===== config.mk =====
export PLATFORM = asap7
export DESIGN_NAME = hc86_xor_arbiter_flat
export DESIGN_NICKNAME = d
export VERILOG_FILES = /design/src/rtl/hc86_xor_arbiter_if.sv /design/src/rtl/hc86_xor_arbiter.sv /design/src/flat_wrapper.sv
export SDC_FILE = /design/constraint.sdc
export NUM_CORES = 1
export LEC_CHECK = 0
export BUFFER_PORTS_ARGS = -buffer_cell BUFx2_ASAP7_75t_R
export CORE_AREA = 2 2 9.2 12.3
export CORNER = TC
export CTS_CLUSTER_DIAMETER = 8
export CTS_CLUSTER_SIZE = 20
export DETAILED_ROUTE_END_ITERATION = 12
export DIE_AREA = 0 0 11.2 14.3
export PLACE_DENSITY = 0.61
export REMOVE_ABC_BUFFERS = 1
export SYNTH_ARGS = -nofsm -noshare
export SYNTH_HDL_FRONTEND = slang
export SYNTH_SLANG_ARGS = --single-unit

===== constraint.sdc =====
# times in ps, capacitances in fF
create_clock -name clk -period 410 [get_ports clk]
set_clock_uncertainty 15 [all_clocks]
set_input_delay 61.5 -clock clk [delete_from_list [all_inputs] [get_ports clk]]
set_output_delay 61.5 -clock clk [all_outputs]
set_load 5 [all_outputs]

===== src/rtl/hc86_xor_arbiter_if.sv =====
// hc86_xor_arbiter_if
//   Groups the requester, shared XOR gate and result-consumer signals of
//   hc86_xor_arbiter.
//   slave  : arbiter side. It takes req/a_in/b_in/xy/res_rdy/clr_err and
//            drives gnt/xa/xb/res/res_id/res_vld/err.
//   master : environment side, with the directions mirrored.
//   Parameters: NREQ requesters, W-bit operands, IDW-bit requester index.
interface hc86_xor_arbiter_if #(
   parameter int NREQ = 4,
   parameter int W    = 4,
   parameter int IDW  = 2
);
   logic [NREQ-1:0]   req;
   logic [NREQ*W-1:0] a_in;
   logic [NREQ*W-1:0] b_in;
   logic [NREQ-1:0]   gnt;
   logic [W-1:0]      xa;
   logic [W-1:0]      xb;
   logic [W-1:0]      xy;
   logic [W-1:0]      res;
   logic [IDW-1:0]    res_id;
   logic              res_vld;
   logic              res_rdy;
   logic              clr_err;
   logic              err;

   modport slave (
      input  req, a_in, b_in, xy, res_rdy, clr_err,
      output gnt, xa, xb, res, res_id, res_vld, err
   );

   modport master (
      output req, a_in, b_in, xy, res_rdy, clr_err,
      input  gnt, xa, xb, res, res_id, res_vld, err
   );
endinterface


===== src/rtl/hc86_xor_arbiter.sv =====
// hc86_xor_arbiter
//   Round-robin sequencer that shares one external W-bit XOR gate (HC86)
//   among NREQ requesters. The granted operand pair is registered onto xa/xb.
//   The gate output xy is captured one cycle later into res, together with the
//   owning requester index. The captured value is also checked against an
//   internal XOR, and any disagreement sets the sticky err flag.
// Ports
//   clk       : single clock, rising edge
//   rst_n     : asynchronous active-low reset
//   bus       : hc86_xor_arbiter_if.slave (requests, gate, result, error)
//   dbg_state : current FSM state (0 IDLE, 1 ISSUE, 2 HOLD)
// Result handshake: res/res_id are valid while res_vld=1. They hold steady
//   until the cycle in which res_vld and res_rdy are both high. A result is
//   consumed on that edge, and never otherwise.
module hc86_xor_arbiter #(
   parameter int NREQ = 4,
   parameter int W    = 4,
   parameter int IDW  = 2
) (
   input  logic                   clk,
   input  logic                   rst_n,
   hc86_xor_arbiter_if.slave      bus,
   output logic [1:0]             dbg_state
);

   typedef enum logic [1:0] {
      ST_IDLE  = 2'd0,
      ST_ISSUE = 2'd1,
      ST_HOLD  = 2'd2
   } state_e;

   state_e          state_q, state_d;
   logic [IDW-1:0]  ptr_q, ptr_d;
   logic [IDW-1:0]  id_q, id_d;
   logic [NREQ-1:0] gnt_q, gnt_d;
   logic [W-1:0]    xa_q, xa_d;
   logic [W-1:0]    xb_q, xb_d;
   logic [W-1:0]    res_q, res_d;
   logic [IDW-1:0]  res_id_q, res_id_d;
   logic            res_vld_q, res_vld_d;
   logic            err_q, err_d;

   logic            arb_any;
   logic            arb_go;
   logic [IDW-1:0]  arb_sel;
   logic [IDW-1:0]  arb_nxt;

   // Round-robin pick: scan ptr, ptr+1, ... wrapping at NREQ.
   // The first requester found wins.
   always_comb begin
      int  idx;
      logic found;
      idx     = 0;
      found   = 1'b0;
      arb_sel = '0;
      arb_any = |bus.req;
      for (int k = 0; k < NREQ; k++) begin
         idx = int'(ptr_q) + k;
         if (idx >= NREQ) idx = idx - NREQ;
         if (!found && bus.req[idx]) begin
            found   = 1'b1;
            arb_sel = IDW'(idx);
         end
      end
      if (int'(arb_sel) == NREQ - 1) arb_nxt = '0;
      else                           arb_nxt = arb_sel + 1'b1;
   end

   always_comb begin
      state_d   = state_q;
      ptr_d     = ptr_q;
      id_d      = id_q;
      gnt_d     = '0;          // grant is a single-cycle pulse
      xa_d      = xa_q;
      xb_d      = xb_q;
      res_d     = res_q;
      res_id_d  = res_id_q;
      res_vld_d = res_vld_q;
      err_d     = err_q;
      arb_go    = 1'b0;

      if (bus.clr_err) err_d = 1'b0;

      case (state_q)
         ST_IDLE: begin
            if (arb_any) arb_go = 1'b1;
         end
         ST_ISSUE: begin
            res_d     = bus.xy;
            res_id_d  = id_q;
            res_vld_d = 1'b1;
            // A mismatch overrides a clear requested in the same cycle.
            if (bus.xy != (xa_q ^ xb_q)) err_d = 1'b1;
            state_d   = ST_HOLD;
         end
         ST_HOLD: begin
            if (res_vld_q && bus.res_rdy) begin
               res_vld_d = 1'b0;
               // Issue back-to-back in the consume cycle to sustain 1 op / 2 cycles.
               if (arb_any) arb_go = 1'b1;
               else         state_d = ST_IDLE;
            end
         end
         default: state_d = ST_IDLE;
      endcase

      if (arb_go) begin
         gnt_d[arb_sel] = 1'b1;
         xa_d           = bus.a_in[arb_sel*W +: W];
         xb_d           = bus.b_in[arb_sel*W +: W];
         id_d           = arb_sel;
         ptr_d          = arb_nxt;
         state_d        = ST_ISSUE;
      end
   end

   always_ff @(posedge clk or negedge rst_n) begin
      if (!rst_n) begin
         state_q   <= ST_IDLE;
         ptr_q     <= '0;
         id_q      <= '0;
         gnt_q     <= '0;
         xa_q      <= '0;
         xb_q      <= '0;
         res_q     <= '0;
         res_id_q  <= '0;
         res_vld_q <= 1'b0;
         err_q     <= 1'b0;
      end else begin
         state_q   <= state_d;
         ptr_q     <= ptr_d;
         id_q      <= id_d;
         gnt_q     <= gnt_d;
         xa_q      <= xa_d;
         xb_q      <= xb_d;
         res_q     <= res_d;
         res_id_q  <= res_id_d;
         res_vld_q <= res_vld_d;
         err_q     <= err_d;
      end
   end

   assign bus.gnt     = gnt_q;
   assign bus.xa      = xa_q;
   assign bus.xb      = xb_q;
   assign bus.res     = res_q;
   assign bus.res_id  = res_id_q;
   assign bus.res_vld = res_vld_q;
   assign bus.err     = err_q;
   assign dbg_state   = state_q;

endmodule


===== src/flat_wrapper.sv =====
// flat-port wrapper written by rule: the top's interface ports become plain ports
module hc86_xor_arbiter_flat 
#(
   parameter int NREQ = 4,
   parameter int W    = 4,
   parameter int IDW  = 2
)
  (clk, rst_n, dbg_state, bus_req, bus_a_in, bus_b_in, bus_xy, bus_res_rdy, bus_clr_err, bus_gnt, bus_xa, bus_xb, bus_res, bus_res_id, bus_res_vld, bus_err);
  hc86_xor_arbiter_if #(.NREQ(NREQ), .W(W), .IDW(IDW)) bus_i ();
  input  logic clk;
  input  logic rst_n;
  output logic [1:0] dbg_state;
  input wire logic [$bits(bus_i.req)-1:0] bus_req;
  input wire logic [$bits(bus_i.a_in)-1:0] bus_a_in;
  input wire logic [$bits(bus_i.b_in)-1:0] bus_b_in;
  input wire logic [$bits(bus_i.xy)-1:0] bus_xy;
  input wire logic [$bits(bus_i.res_rdy)-1:0] bus_res_rdy;
  input wire logic [$bits(bus_i.clr_err)-1:0] bus_clr_err;
  output wire logic [$bits(bus_i.gnt)-1:0] bus_gnt;
  output wire logic [$bits(bus_i.xa)-1:0] bus_xa;
  output wire logic [$bits(bus_i.xb)-1:0] bus_xb;
  output wire logic [$bits(bus_i.res)-1:0] bus_res;
  output wire logic [$bits(bus_i.res_id)-1:0] bus_res_id;
  output wire logic [$bits(bus_i.res_vld)-1:0] bus_res_vld;
  output wire logic [$bits(bus_i.err)-1:0] bus_err;
  assign bus_i.req = bus_req;
  assign bus_i.a_in = bus_a_in;
  assign bus_i.b_in = bus_b_in;
  assign bus_i.xy = bus_xy;
  assign bus_i.res_rdy = bus_res_rdy;
  assign bus_i.clr_err = bus_clr_err;
  assign bus_gnt = bus_i.gnt;
  assign bus_xa = bus_i.xa;
  assign bus_xb = bus_i.xb;
  assign bus_res = bus_i.res;
  assign bus_res_id = bus_i.res_id;
  assign bus_res_vld = bus_i.res_vld;
  assign bus_err = bus_i.err;
  hc86_xor_arbiter #(.NREQ(NREQ), .W(W), .IDW(IDW)) u_core (.clk(clk), .rst_n(rst_n), .bus(bus_i), .dbg_state(dbg_state));
endmodule

Word level (Yosys, flattened, before mapping)
Cells that the tools add are included.
{ "word_totals": {"register_bits": 26, "inputBits": 44, "elab_cells": 91} }
{ "op_classes": {"add_sub_neg": 8, "magnitude_cmp": 10, "n_eq_ne": 8, "shift": 2, "muxes": 39, "bitwise_logic": 1, "n_reduce_logical": 13} }
{ "ops": {"columns": ["op", "count"], "rows": [
  ["less-than comparator 32 x 4 -> 1 bit (second input constant)", 4],
  ["2-to-1 mux 32 bit", 4],
  ["greater-or-equal comparator 32 x 4 -> 1 bit (second input constant)", 3],
  ["subtractor 32 x 4 -> 32 bit (second input constant)", 3],
  ["variable part select 16 x 5 -> 4 bit", 2],
  ["2-to-1 mux 1 bit", 18],
  ["2-to-1 mux 2 bit", 8],
  ["binary-select mux 1 bit (select 2 bit)", 4],
  ["adder 2 x 2 -> 3 bit (second input constant)", 2],
  ["one-hot mux 2 bit (3 select lines)", 1],
  ["logical AND 1 bit", 5],
  ["equality test 2 x 1 -> 1 bit (second input constant)", 2],
  ["2-to-1 mux 4 bit", 1],
  ["!= test 2 x 1 -> 1 bit (second input constant)", 2],
  ["!= test 4 bit", 1],
  ["one-hot mux 1 bit (2 select lines)", 2],
  ["OR reduction 4 bit", 1],
  ["subtractor 2 x 3 -> 4 bit (second input constant)", 1],
  ["XOR 4 bit", 1],
  ["adder 2 x 1 -> 3 bit (second input constant)", 1],
  ["greater-or-equal comparator 2 x 3 -> 1 bit (second input constant)", 1],
  ["zero test 1 bit", 3],
  ["less-than comparator 2 x 3 -> 1 bit (second input constant)", 1],
  ["!= test 3 x 1 -> 1 bit (second input constant)", 1],
  ["9 further kinds", 9]
]} }

Longest topological paths before layout
Gate-level depths: netlist of run 1.
{ "logic_depth": {"ltp_word": 20, "mapped_depth": 7, "ltp_nobuf": 6} }

Worst setup path before layout of run 1
No wires, ideal clock.
{ "synth_path": {"kind": "flip-flop to flip-flop", "start": "reg u_core.ptr_q[1]", "end": "reg u_core.ptr_q[0]", "arrival_time_ps": 253.6, "required_time_ps": 369.7, "slack_ps": 116.2, "stages_incl_launch_ff": 7, "n_path_buf": 1, "cell_sequence": "DFFASRHQNx1 > INVx1 > AOI221x1 > OA21x2 > BUFx3 > AND2x2 > AOI21x1"} }
{ "synth_via": {"elab_chain_cells": 17, "word_cells_on_any_way": 43, "cone_classes": "add/sub: 8; order compare: 4; eq/ne: 1; mux: 24; reduce/logical: 6"} }
{ "synth_rtl": {"columns": ["element", "line_no", "source"], "rows": [
  ["from (decl)", "hc86_xor_arbiter.sv:33", "logic [IDW-1:0] ptr_q, ptr_d;"],
  ["from (signal assigned)", "hc86_xor_arbiter.sv:131", "ptr_q <= ptr_d;"],
  ["branches (longest 14 deep; another with subtractor 32 x 4 -> 32 bit)", null, null],
  ["2-to-1 mux 2 bit (*)", "hc86_xor_arbiter.sv:60", "if (!found && bus.req[idx]) begin"],
  ["adder 2 x 1 -> 2 bit or equality test 2 x 1 -> 1 bit (tied branches)", "hc86_xor_arbiter.sv:66, hc86_xor_arbiter.sv:65", null],
  ["2-to-1 mux 2 bit (*)", "hc86_xor_arbiter.sv:65", "if (int'(arb_sel) == NREQ - 1) arb_nxt = '0;"]
]} }
Mark *: on every way between the ends. The select of a mux whose other input is x is not followed.
A chain may end at the register's enable or synchronous reset.

Final worst setup path of run 1
{ "layout_path": {"start": "reg u_core.ptr_q[1]", "end": "reg u_core.ptr_q[1]"} }
Same word-level chain as after synthesis.

==> metrics.cfg, run 1 <==
[route]
drt-total-wl_um = 566
vias = 1922
first_pass_iters = 4
antenna_left = 0
drt-initial-drc-count = 31
vias_per_cell = 5.67
drc = 0
wl_per_cell_um = 1.67

[power_and_ir_drop]
p_comb_share_pct = 64.2
leakage_nw = 19.9
power_density_nw_per_um2 = 16300
ir_drop_mv = 2.44
power_frac_clock_pct = 5.4
p_switching_mw = 0.230
swShare_pct = 44.2
power_frac_seq_pct = 30.4
internal-power_mw = 0.290

[placed_design]
portBuffers = 65
place_ws_ps = 69.1
hpwl_um = 485
gp_congestion = 0.543

[synth]
synthCells = 180
yosys.area.top_type = DFFASRHQNx1
synth-compound-area-share_pct = 29.0
synth-simple-area-share_pct = 15.3
yosysSeqAreaShare_pct = 40.0
ys_types = 30
synth_area_leaders = DFFASRHQNx1, OA211x2, AO21x1
synth_comb_area_leader = compound AO/OA/AOI/OAI gates
synth_top_area_share_pct = 40.0
synth-xor-area-share_pct = 5.86
yosys_warnings = 1
syn_area_um2 = 24.6
yosys_register_bits = 26
synth_fa_ha_area_share_pct = 0
avgSynthCellArea_um2 = 0.137

[clocking]
cts_setup_buffers = 0
cts_hold_buffers = 1
clock_latency_ps = 48
cts_tree = built
root_buffer = BUFx2
clk_path_buf_depth = 2
cts_buffers = 3
clkTransAtPathRegs_ps = 39
cts_resized = 0
cts_max_level = 1
cts.sinks = 26

[grt]
grt_max_degree = 27
grt_pass1_wl_um = 879
grt_usage_pct = 4.15
gr-total-overflow = 0
grt_pass1_vias = 1804

[final_layout]
layout_commonest_cell = BUFx2
n_fill_cell = 415
finalNetCount = 311
final_cell_mix = BUFx2, OA211x2, INVx1
fin_util_pct = 44.9
drive_gt1_share_pct = 46.4
diodes = 0
syn2layout_area_growth_pct = 29.9

[critical_path]
worstSetupEndpointType = register
r2r_start = u_core.ptr_q[1]
critPathMaxFanout = 13
cp-start-kind = register
path_cells = INVx1 > AOI221x1 > OA21x2 > XOR2x2 > OA21x2
crit_type = register to register
reg2reg_depth = 5
cp_slowest_stage_delay_ps = 90
startpoint = u_core.ptr_q[1]
cp_common_cell = OA21x2
required_ps = 433
cp_slowest_cell = DFFASRHQNx1
crit_arrival_ps = 344

[floorplan]
rows = 37
die_area_um2 = 160
die_w_um = 11.2
io_pins = 66
coreArea_um2 = 71.2
die_h_um = 14.3
start_util_pct = 34.6

[run]
drv_cap = 0

[timing]
hold_slack_ps = 5.14
worst_slew_pin_slew_ps = 112
grt_setup_unrepaired = no
fmax_mhz = 3120
fin_crit_sh_pct = 78.3
drv_slew = 0
slew_headroom_pct = 65.0
finalSetupViolCount = 0
min_period_ps = 321
fin_ws_ps = 89.1
tns_ps = 0
hold_viol = 0

[hold_path]
min_from = bus_res_rdy
hp-class = input port to register
hold_depth = 2

[outcome]
status = finished clean

worst paths after layout:
kind / endpoint / slack [ps]
worst min register to register: u_core.bus.err / 38
worst min-delay path: u_core.bus.res_vld / 5
min in group asynchronous: u_core.bus.res_id[1] / 7
worst max register to register: u_core.ptr_q[1] / 89
max in group asynchronous: u_core.bus.err / 345
worst max-delay path: u_core.ptr_q[1] / 89
per-stage QoR:
| stage | instances | area (µm²) | power [mW] |
|---|---|---|---|
| after CTS | 339 | 32.0 | 0.526 |
| after global routing | 339 | 32.0 | 0.543 |
| final | 339 | 32.0 | 0.521 |
| after detailed placement | 335 | 31.7 | 0.500 |
| after floorplan | 195 | 24.7 | 0.428 |
| after global placement | 335 | 31.7 | 0.499 |
layout make-up:
type | instances | area [µm²] | share of cell area, %
multi-input combinational | 112 | 12.3 | 38.6
timing repair buffer | 67 | 4.90 | 15.3
inverter | 31 | 1.37 | 4.28
tie | 26 | 1.14 | 3.56
clock buffer | 3 | 0.219 | 0.684
tap | 74 | 2.16 | 6.75
sequential | 26 | 9.86 | 30.8
synthesized netlist by cell type, drive strengths merged:
cell and number:
AOI21 2, NAND2 14, OA211 32, NAND3 1, OAI21 2, OAI22 1
NOR2 1, AO22 1, OR3 3, OR4 8, OA21 4, TIEHI 1
DFFASRHQN 26, XNOR2 7, INV 31, AO21 16, AO221 2, AND4 1
OR2 1, AND2 4, AOI22 1, XOR2 2, AOI221 2, BUF 10
AND3 7
critical path: cells and delay by family, from the launching register on:
kind / cells / cell delay [ps]
compound gates: 3 / 122
xor+xnor: 1 / 42
buf+inv: 1 / 36
flops: 1 / 90
power by group through the flow:
stage	combinational, mW	sequential (mW)	clock (mW)
final	0.334	0.158	0.0279
after global routing	0.351	0.162	0.0306
after CTS	0.338	0.159	0.0288
after detailed placement	0.338	0.162	0
after global placement	0.337	0.162	0
after floorplan	0.271	0.157	0
cells by family (layout without fill, tap and decap cells):
group | count (synthesis) | after routing
other cells | 1 | 26
simple gates | 40 | 40
flops | 26 | 26
buf+inv | 41 | 101
xor+xnor | 9 | 9
compound gates | 63 | 63
layer usage:
metal | up-vias | global-route usage, % | routed length, µm | share of wire [%]
M2 | 1002 | 7.93 | 201 | 36
M5 | 2 | 2.07 | 31 | 5.5
M7 | - | 0 | 0 | 0
M6 | 0 | 0 | 0 | 0
M3 | 111 | 8.22 | 264 | 47
M1 | 777 | - | - | -
M4 | 30 | 2.13 | 68 | 12
state kept, by name (all words and copies together) (netlist names):
| register | cells |
|---|---|
| u_core.bus.res_vld | 1 |
| u_core.bus.res | 4 |
| u_core.bus.err | 1 |
| u_core.id_q | 2 |
| u_core.bus.res_id | 2 |
| u_core.bus.gnt | 4 |
| u_core.dbg_state | 2 |
| u_core.ptr_q | 2 |
| u_core.bus.xb | 4 |
| u_core.bus.xa | 4 |
Power figures use the tool's default switching activity.
==> inputs of run 2 (changes only) <==
--- a/config.mk
+++ b/config.mk
@@ -12,7 +12,7 @@
 export CTS_CLUSTER_SIZE = 20
 export DETAILED_ROUTE_END_ITERATION = 12
 export DIE_AREA = 0 0 11.2 14.3
-export PLACE_DENSITY = 0.61
+export PLACE_DENSITY = 0.63
 export REMOVE_ABC_BUFFERS = 1
 export SYNTH_ARGS = -nofsm -noshare
 export SYNTH_HDL_FRONTEND = slang
==> constraint.sdc (replaced) <==
# times in ps, capacitances in fF
create_clock -name clk -period 280 [get_ports clk]
set_clock_uncertainty 15 [all_clocks]
set_input_delay 42 -clock clk [delete_from_list [all_inputs] [get_ports clk]]
set_output_delay 42 -clock clk [all_outputs]
set_load 5 [all_outputs]
==> run 2 against run 1 <==
Effect of this change: the run now ends with negative setup slack unresolved; combinational power up 64%; worst hold slack worse by 3.6 ps; die area unchanged; non-clock buffer count up 17; core utilization up 2.5 points; setup slack worse by 98 ps; wire length up 7.8%.
==> metrics.cfg, run 2 (synthesized netlist as in run 1, its figures left out) <==
[clocking]
clkTransAtPathRegs_ps = 40
cts_tree = built
cts.sinks = 26
root_buffer = BUFx2
clock_latency_ps = 49
clk_path_buf_depth = 2
cts_buffers = 3
cts_max_level = 1

[critical_path]
cp_slowest_stage_delay_ps = 72
reg2reg_depth = 6
path_cells = BUFx3 > OAI21x1 > AO221x2 > OA211x2 > OR4x1 > OA211x2
required_ps = 313
crit_type = register to register
cp_slowest_cell = DFFASRHQNx1
worstSetupEndpointType = register
cp_common_cell = OA211x2
cp-start-kind = register
crit_arrival_ps = 323
critPathMaxFanout = 7

[final_layout]
drive_gt1_share_pct = 50.2
n_fill_cell = 433
layout_commonest_cell = BUFx2
final_cell_mix = BUFx2, OA211x2, INVx1
diodes = 0
finalNetCount = 329
syn2layout_area_growth_pct = 37.1
design_area_um2 = 33.8

[grt]
grt_pass1_vias = 1953
grt_pass1_wl_um = 981
gr-total-overflow = 0
grt_usage_pct = 4.65
grt_max_degree = 27

[route]
drt-initial-drc-count = 37
wl_per_cell_um = 1.71
first_pass_iters = 3
antenna_left = 0
vias_per_cell = 5.69
drc = 0
vias = 2032
drt-total-wl_um = 610

[placed_design]
placed_cell_area_um2 = 32.9
portBuffers = 65
hpwl_um = 505
gp_congestion = 0.547

[hold_path]
hp-class = input port to asynchronous set/reset pin

[floorplan]
rows = 37
start_util_pct = 34.6
die_h_um = 14.3
die_w_um = 11.2
die_area_um2 = 160
io_pins = 66
coreArea_um2 = 71.2

[timing]
fin_ws_ps = -9.16
fin_crit_sh_pct = 103
hold_viol = 0
fmax_mhz = 3460
slew_headroom_pct = 65.8
drv_slew = 0
hold_slack_ps = 1.51
grt_setup_unrepaired = yes
finalSetupViolCount = 8
worst_slew_pin_slew_ps = 109
min_period_ps = 289

[outcome]
status = complete, but fails checks
failed_checks = negative setup slack

[power_and_ir_drop]
leakage_nw = 22.1
power.total_mw = 0.810
ir_drop_mv = 3.51
power_density_nw_per_um2 = 24000

[run]
drv_cap = 0

## run 2: metal layers
| layer | wire length [µm] | vias to the layer above | global-route usage [%] | part of all wire (%) |
|---|---|---|---|---|
| M6 | 0 | 0 | 0 | 0 |
| M7 | 0 | - | 0 | 0 |
| M4 | 53 | 32 | 1.82 | 8.7 |
| M1 | - | 817 | - | - |
| M5 | 29 | 0 | 1.87 | 4.8 |
| M2 | 231 | 1067 | 9.43 | 38 |
| M3 | 295 | 116 | 9.47 | 48 |
## run 2: layout make-up
class	instances	area, µm²	share of cell area [%]
Timing Repair Buffer	84	6.50	19.3
Sequential cell	26	9.86	29.2
Multi-Input combinational cell	113	12.5	37.1
Tie cell	26	1.14	3.37
Clock buffer	3	0.219	0.648
Tap cell	74	2.16	6.39
Inverter	31	1.37	4.06
## run 2: per-stage QoR
stage                     instances  utilization [%]  TNS (ps)  setup WS, ps
final                           357             47.4     -59.0         -9.16
after CTS                       357             47.4     -58.0         -8.60
after detailed placement        347             46.2     -55.7         -7.95
after floorplan                 195                -      -807         -75.2
after global routing            357             47.4      -117         -15.9
after global placement          347             46.2     -41.8         -6.39
## run 2: timing repair
action                     in CTS  in global routing
hold buffers                    5                  0
setup buffers                   1                  0
hold endpoints to repair       28                  0
gates cloned                    1                  0
setup endpoints to repair       8                  8
resized for setup               2                  0
## run 2: final timing paths
check	start	end	slack [ps]
max	u_core.ptr_q[1]	u_core.bus.xa[3]	-9
min	rst_n	u_core.bus.res_id[0]	2
max reg2reg	u_core.ptr_q[1]	u_core.bus.xa[3]	-9
min reg2reg	u_core.bus.err	u_core.bus.err	38
max in group asynchronous	rst_n	u_core.bus.xa[0]	221
min in group clk	bus_xy[3]	u_core.bus.res[3]	5
## run 2: report_power, final
group	switching (mW)	leakage [nW]	internal (mW)
Sequential	0.0346	4.57	0.186
Clock	0.0306	0.205	0.0113
Combinational	0.284	17.4	0.263
Total	0.349	22.1	0.461
## run 2: worst max-delay path: cells and delay by family (launching register included)
kind                   cells  cell delay [ps]
AOI/OAI and AO/OA          4              134
DFF                        1               72
and+or+nand+nor            1               38
buffers and inverters      1               27
==> inputs of run 3 (changes only) <==
--- a/config.mk
+++ b/config.mk
@@ -5,14 +5,15 @@
 export SDC_FILE = /design/constraint.sdc
 export NUM_CORES = 1
 export LEC_CHECK = 0
+export ABC_AREA = 1
 export BUFFER_PORTS_ARGS = -buffer_cell BUFx2_ASAP7_75t_R
-export CORE_AREA = 2 2 9.2 12.3
+export CORE_AREA = 2 2 10.2 13.6
 export CORNER = TC
 export CTS_CLUSTER_DIAMETER = 8
 export CTS_CLUSTER_SIZE = 20
 export DETAILED_ROUTE_END_ITERATION = 12
-export DIE_AREA = 0 0 11.2 14.3
-export PLACE_DENSITY = 0.63
+export DIE_AREA = 0 0 12.2 15.6
+export PLACE_DENSITY = 0.61
 export REMOVE_ABC_BUFFERS = 1
 export SYNTH_ARGS = -nofsm -noshare
 export SYNTH_HDL_FRONTEND = slang
==> run 3 against run 2 <==
Effect of this change: the run still ends with negative setup slack unresolved; sequential share of layout area shrank 6.3 points; critical path depth up 4; design area up 28%; synthesized area rose by 28%; register-to-register slack lost 50 ps; critical path type unchanged; highest routed layer unchanged.
==> metrics.cfg, run 3 <==
[synth]
syn_area_um2 = 31.5
avgSynthCellArea_um2 = 0.132
yosysSeqAreaShare_pct = 31.3
async_flop_share_pct = 100
ys_types = 29
synthCells = 238
synth_area_leaders = DFFASRHQNx1, OAI21x1, NOR3x1
yosys_warnings = 1
synthTopCellsByCount = INVx1, NAND2x1, OAI21x1
yosys_register_bits = 26
synth_top_area_share_pct = 31.3
synth_top_flop_cell = DFFASRHQNx1
synth_most_common_cell = INVx1
yosys.area.top_type = DFFASRHQNx1

[route]
vias = 2330
drc = 0
drt-total-wl_um = 705
vias_per_cell = 5.19
drt-initial-drc-count = 42
antenna_left = 0
first_pass_iters = 4
wl_per_cell_um = 1.57

[timing]
drv_slew = 0
worst_slew_pin_slew_ps = 116
fin_ws_ps = -58.8
slew_headroom_pct = 63.6
min_period_ps = 339
fmax_mhz = 2950
hold_viol = 0
grt_setup_unrepaired = yes
fin_crit_sh_pct = 121
finalSetupViolCount = 16
tns_ps = -832

[final_layout]
multi_input_area_um2 = 18.8
diodes = 0
n_fill_cell = 539
drive_gt1_share_pct = 40.8
final_cell_mix = BUFx2, INVx1, NAND2x1
finalNetCount = 410
design_area_um2 = 43.1
final-seq-area_um2 = 9.86
syn2layout_area_growth_pct = 36.8
finalNonFillerCells = 449
layout_commonest_cell = BUFx2

[critical_path]
cp_common_cell = OAI21x1
cp_slowest_cell = DFFASRHQNx1
cp_slowest_stage_delay_ps = 65
critPathMaxFanout = 16
crit_arrival_ps = 361
worstSetupEndpointType = register
crit_type = register to register
path_cells = BUFx6f > AND2x2 > OAI21x1 > AND2x4 > OAI21x1 > NAND2x1 > BUFx6f > AND3x1 > NOR3x1 > OAI21x1
cp-start-kind = register
required_ps = 302

[placed_design]
dp.cells = 435
hpwl_um = 610
gp_congestion = 0.514
portBuffers = 65
placed_cell_area_um2 = 41.8

[outcome]
status = complete, but fails checks
failed_checks = negative setup slack

[clocking]
cts_buffers = 3
root_buffer = BUFx4
clk_path_buf_depth = 2
clkTransAtPathRegs_ps = 30
cts_tree = built
cts_max_level = 1
cts.sinks = 26
clock_latency_ps = 56

[floorplan]
die_area_um2 = 190
coreArea_um2 = 91.9
start_util_pct = 34.3
die_h_um = 15.6
rows = 42
die_w_um = 12.2
io_pins = 66

[hold_path]
hp-class = input port to asynchronous set/reset pin

[run]
drv_cap = 0

[grt]
gr-total-overflow = 0
grt_pass1_wl_um = 1130
grt_pass1_vias = 2394
grt_usage_pct = 4.55
grt_max_degree = 27

==> run 3: cell count changes in the layout (fill, tap and decap cells not counted), moves of 16 or more <==
cell and delta:
BUFx3 +16, NAND2x1 +17, NOR2x1 +18, NOR3x1 +17, OA211x2 -32, OAI21x1 +26
==> run 3: final cells by class <==
cell class / count / area share [%]
sequential: 26 / 22.9
clock inverter: 1 / 0.169
timing repair buffer: 109 / 21.0
tie: 26 / 2.64
tap: 84 / 5.68
clock buffer: 3 / 0.710
inverter: 33 / 3.38
multi-input combinational: 167 / 43.6
==> run 3: final timing paths <==
kind,start,to,slack (ps),depth (start not counted)
min,rst_n,u_core.bus.xb[3],0.8,2
max in group asynchronous,rst_n,u_core.bus.xa[1],222,2
max reg2reg,u_core.ptr_q[0],u_core.bus.xa[2],-59,10
min reg2reg,u_core.id_q[0],u_core.id_q[0],41,1
max,u_core.ptr_q[0],u_core.bus.xa[2],-59,10
min in group clk,bus_b_in[13],u_core.bus.xb[1],5,4
==> run 3: timing repair <==
action                                  CTS  global route
gates cloned                              1             0
endpoints found under the setup margin   16            16
pin swaps                                 0             1
hold buffers                              7             0
hold endpoints to repair                 31             0
setup buffers                             2             0
gates resized for setup                   4             0
==> run 3: critical path: cells and delay by family, from the launching register on <==
family	cells	cell delay (ps)
simple gates	5	124
flops	1	65
buf+inv	2	59
compound gates	3	50
==> run 3: logic make-up (layout without fill, tap and decap cells) <==
family,after synthesis,count (layout),synth area share [%]
and+or+nand+nor,97,97,32.8
AOI/OAI and AO/OA,60,60,21.2
buffers and inverters,44,146,9.39
DFF,26,26,31.3
xor gates and xnor gates,10,10,5.13
other,1,26,0.139
==> run 3: per-stage QoR <==
stage	hold slack, ps	utilization (%)	setup WS (ps)
4_1_cts	3.02	47.0	-58.5
5_1_grt	3.56	47.0	-70.1
3_5_place_dp	40.4	45.5	-62.0
3_3_place_gp	40.2	45.5	-60.2
2_1_floorplan	5.84	-	-211
6_report	0.818	47.0	-58.8
==> run 3: layer usage <==
metal  global-route usage [%]  up-vias  routed length, µm
M6                          0        0                  0
M1                          -      990                  -
M3                       9.60       94                353
M7                          0        -                  0
M4                       1.54       43                 47
M2                       8.58     1203                248
M5                       2.40        0                 56
Power of run 3 is not shown: default switching activity piles up to over one toggle a cycle in this logic, so the estimate is an artifact.
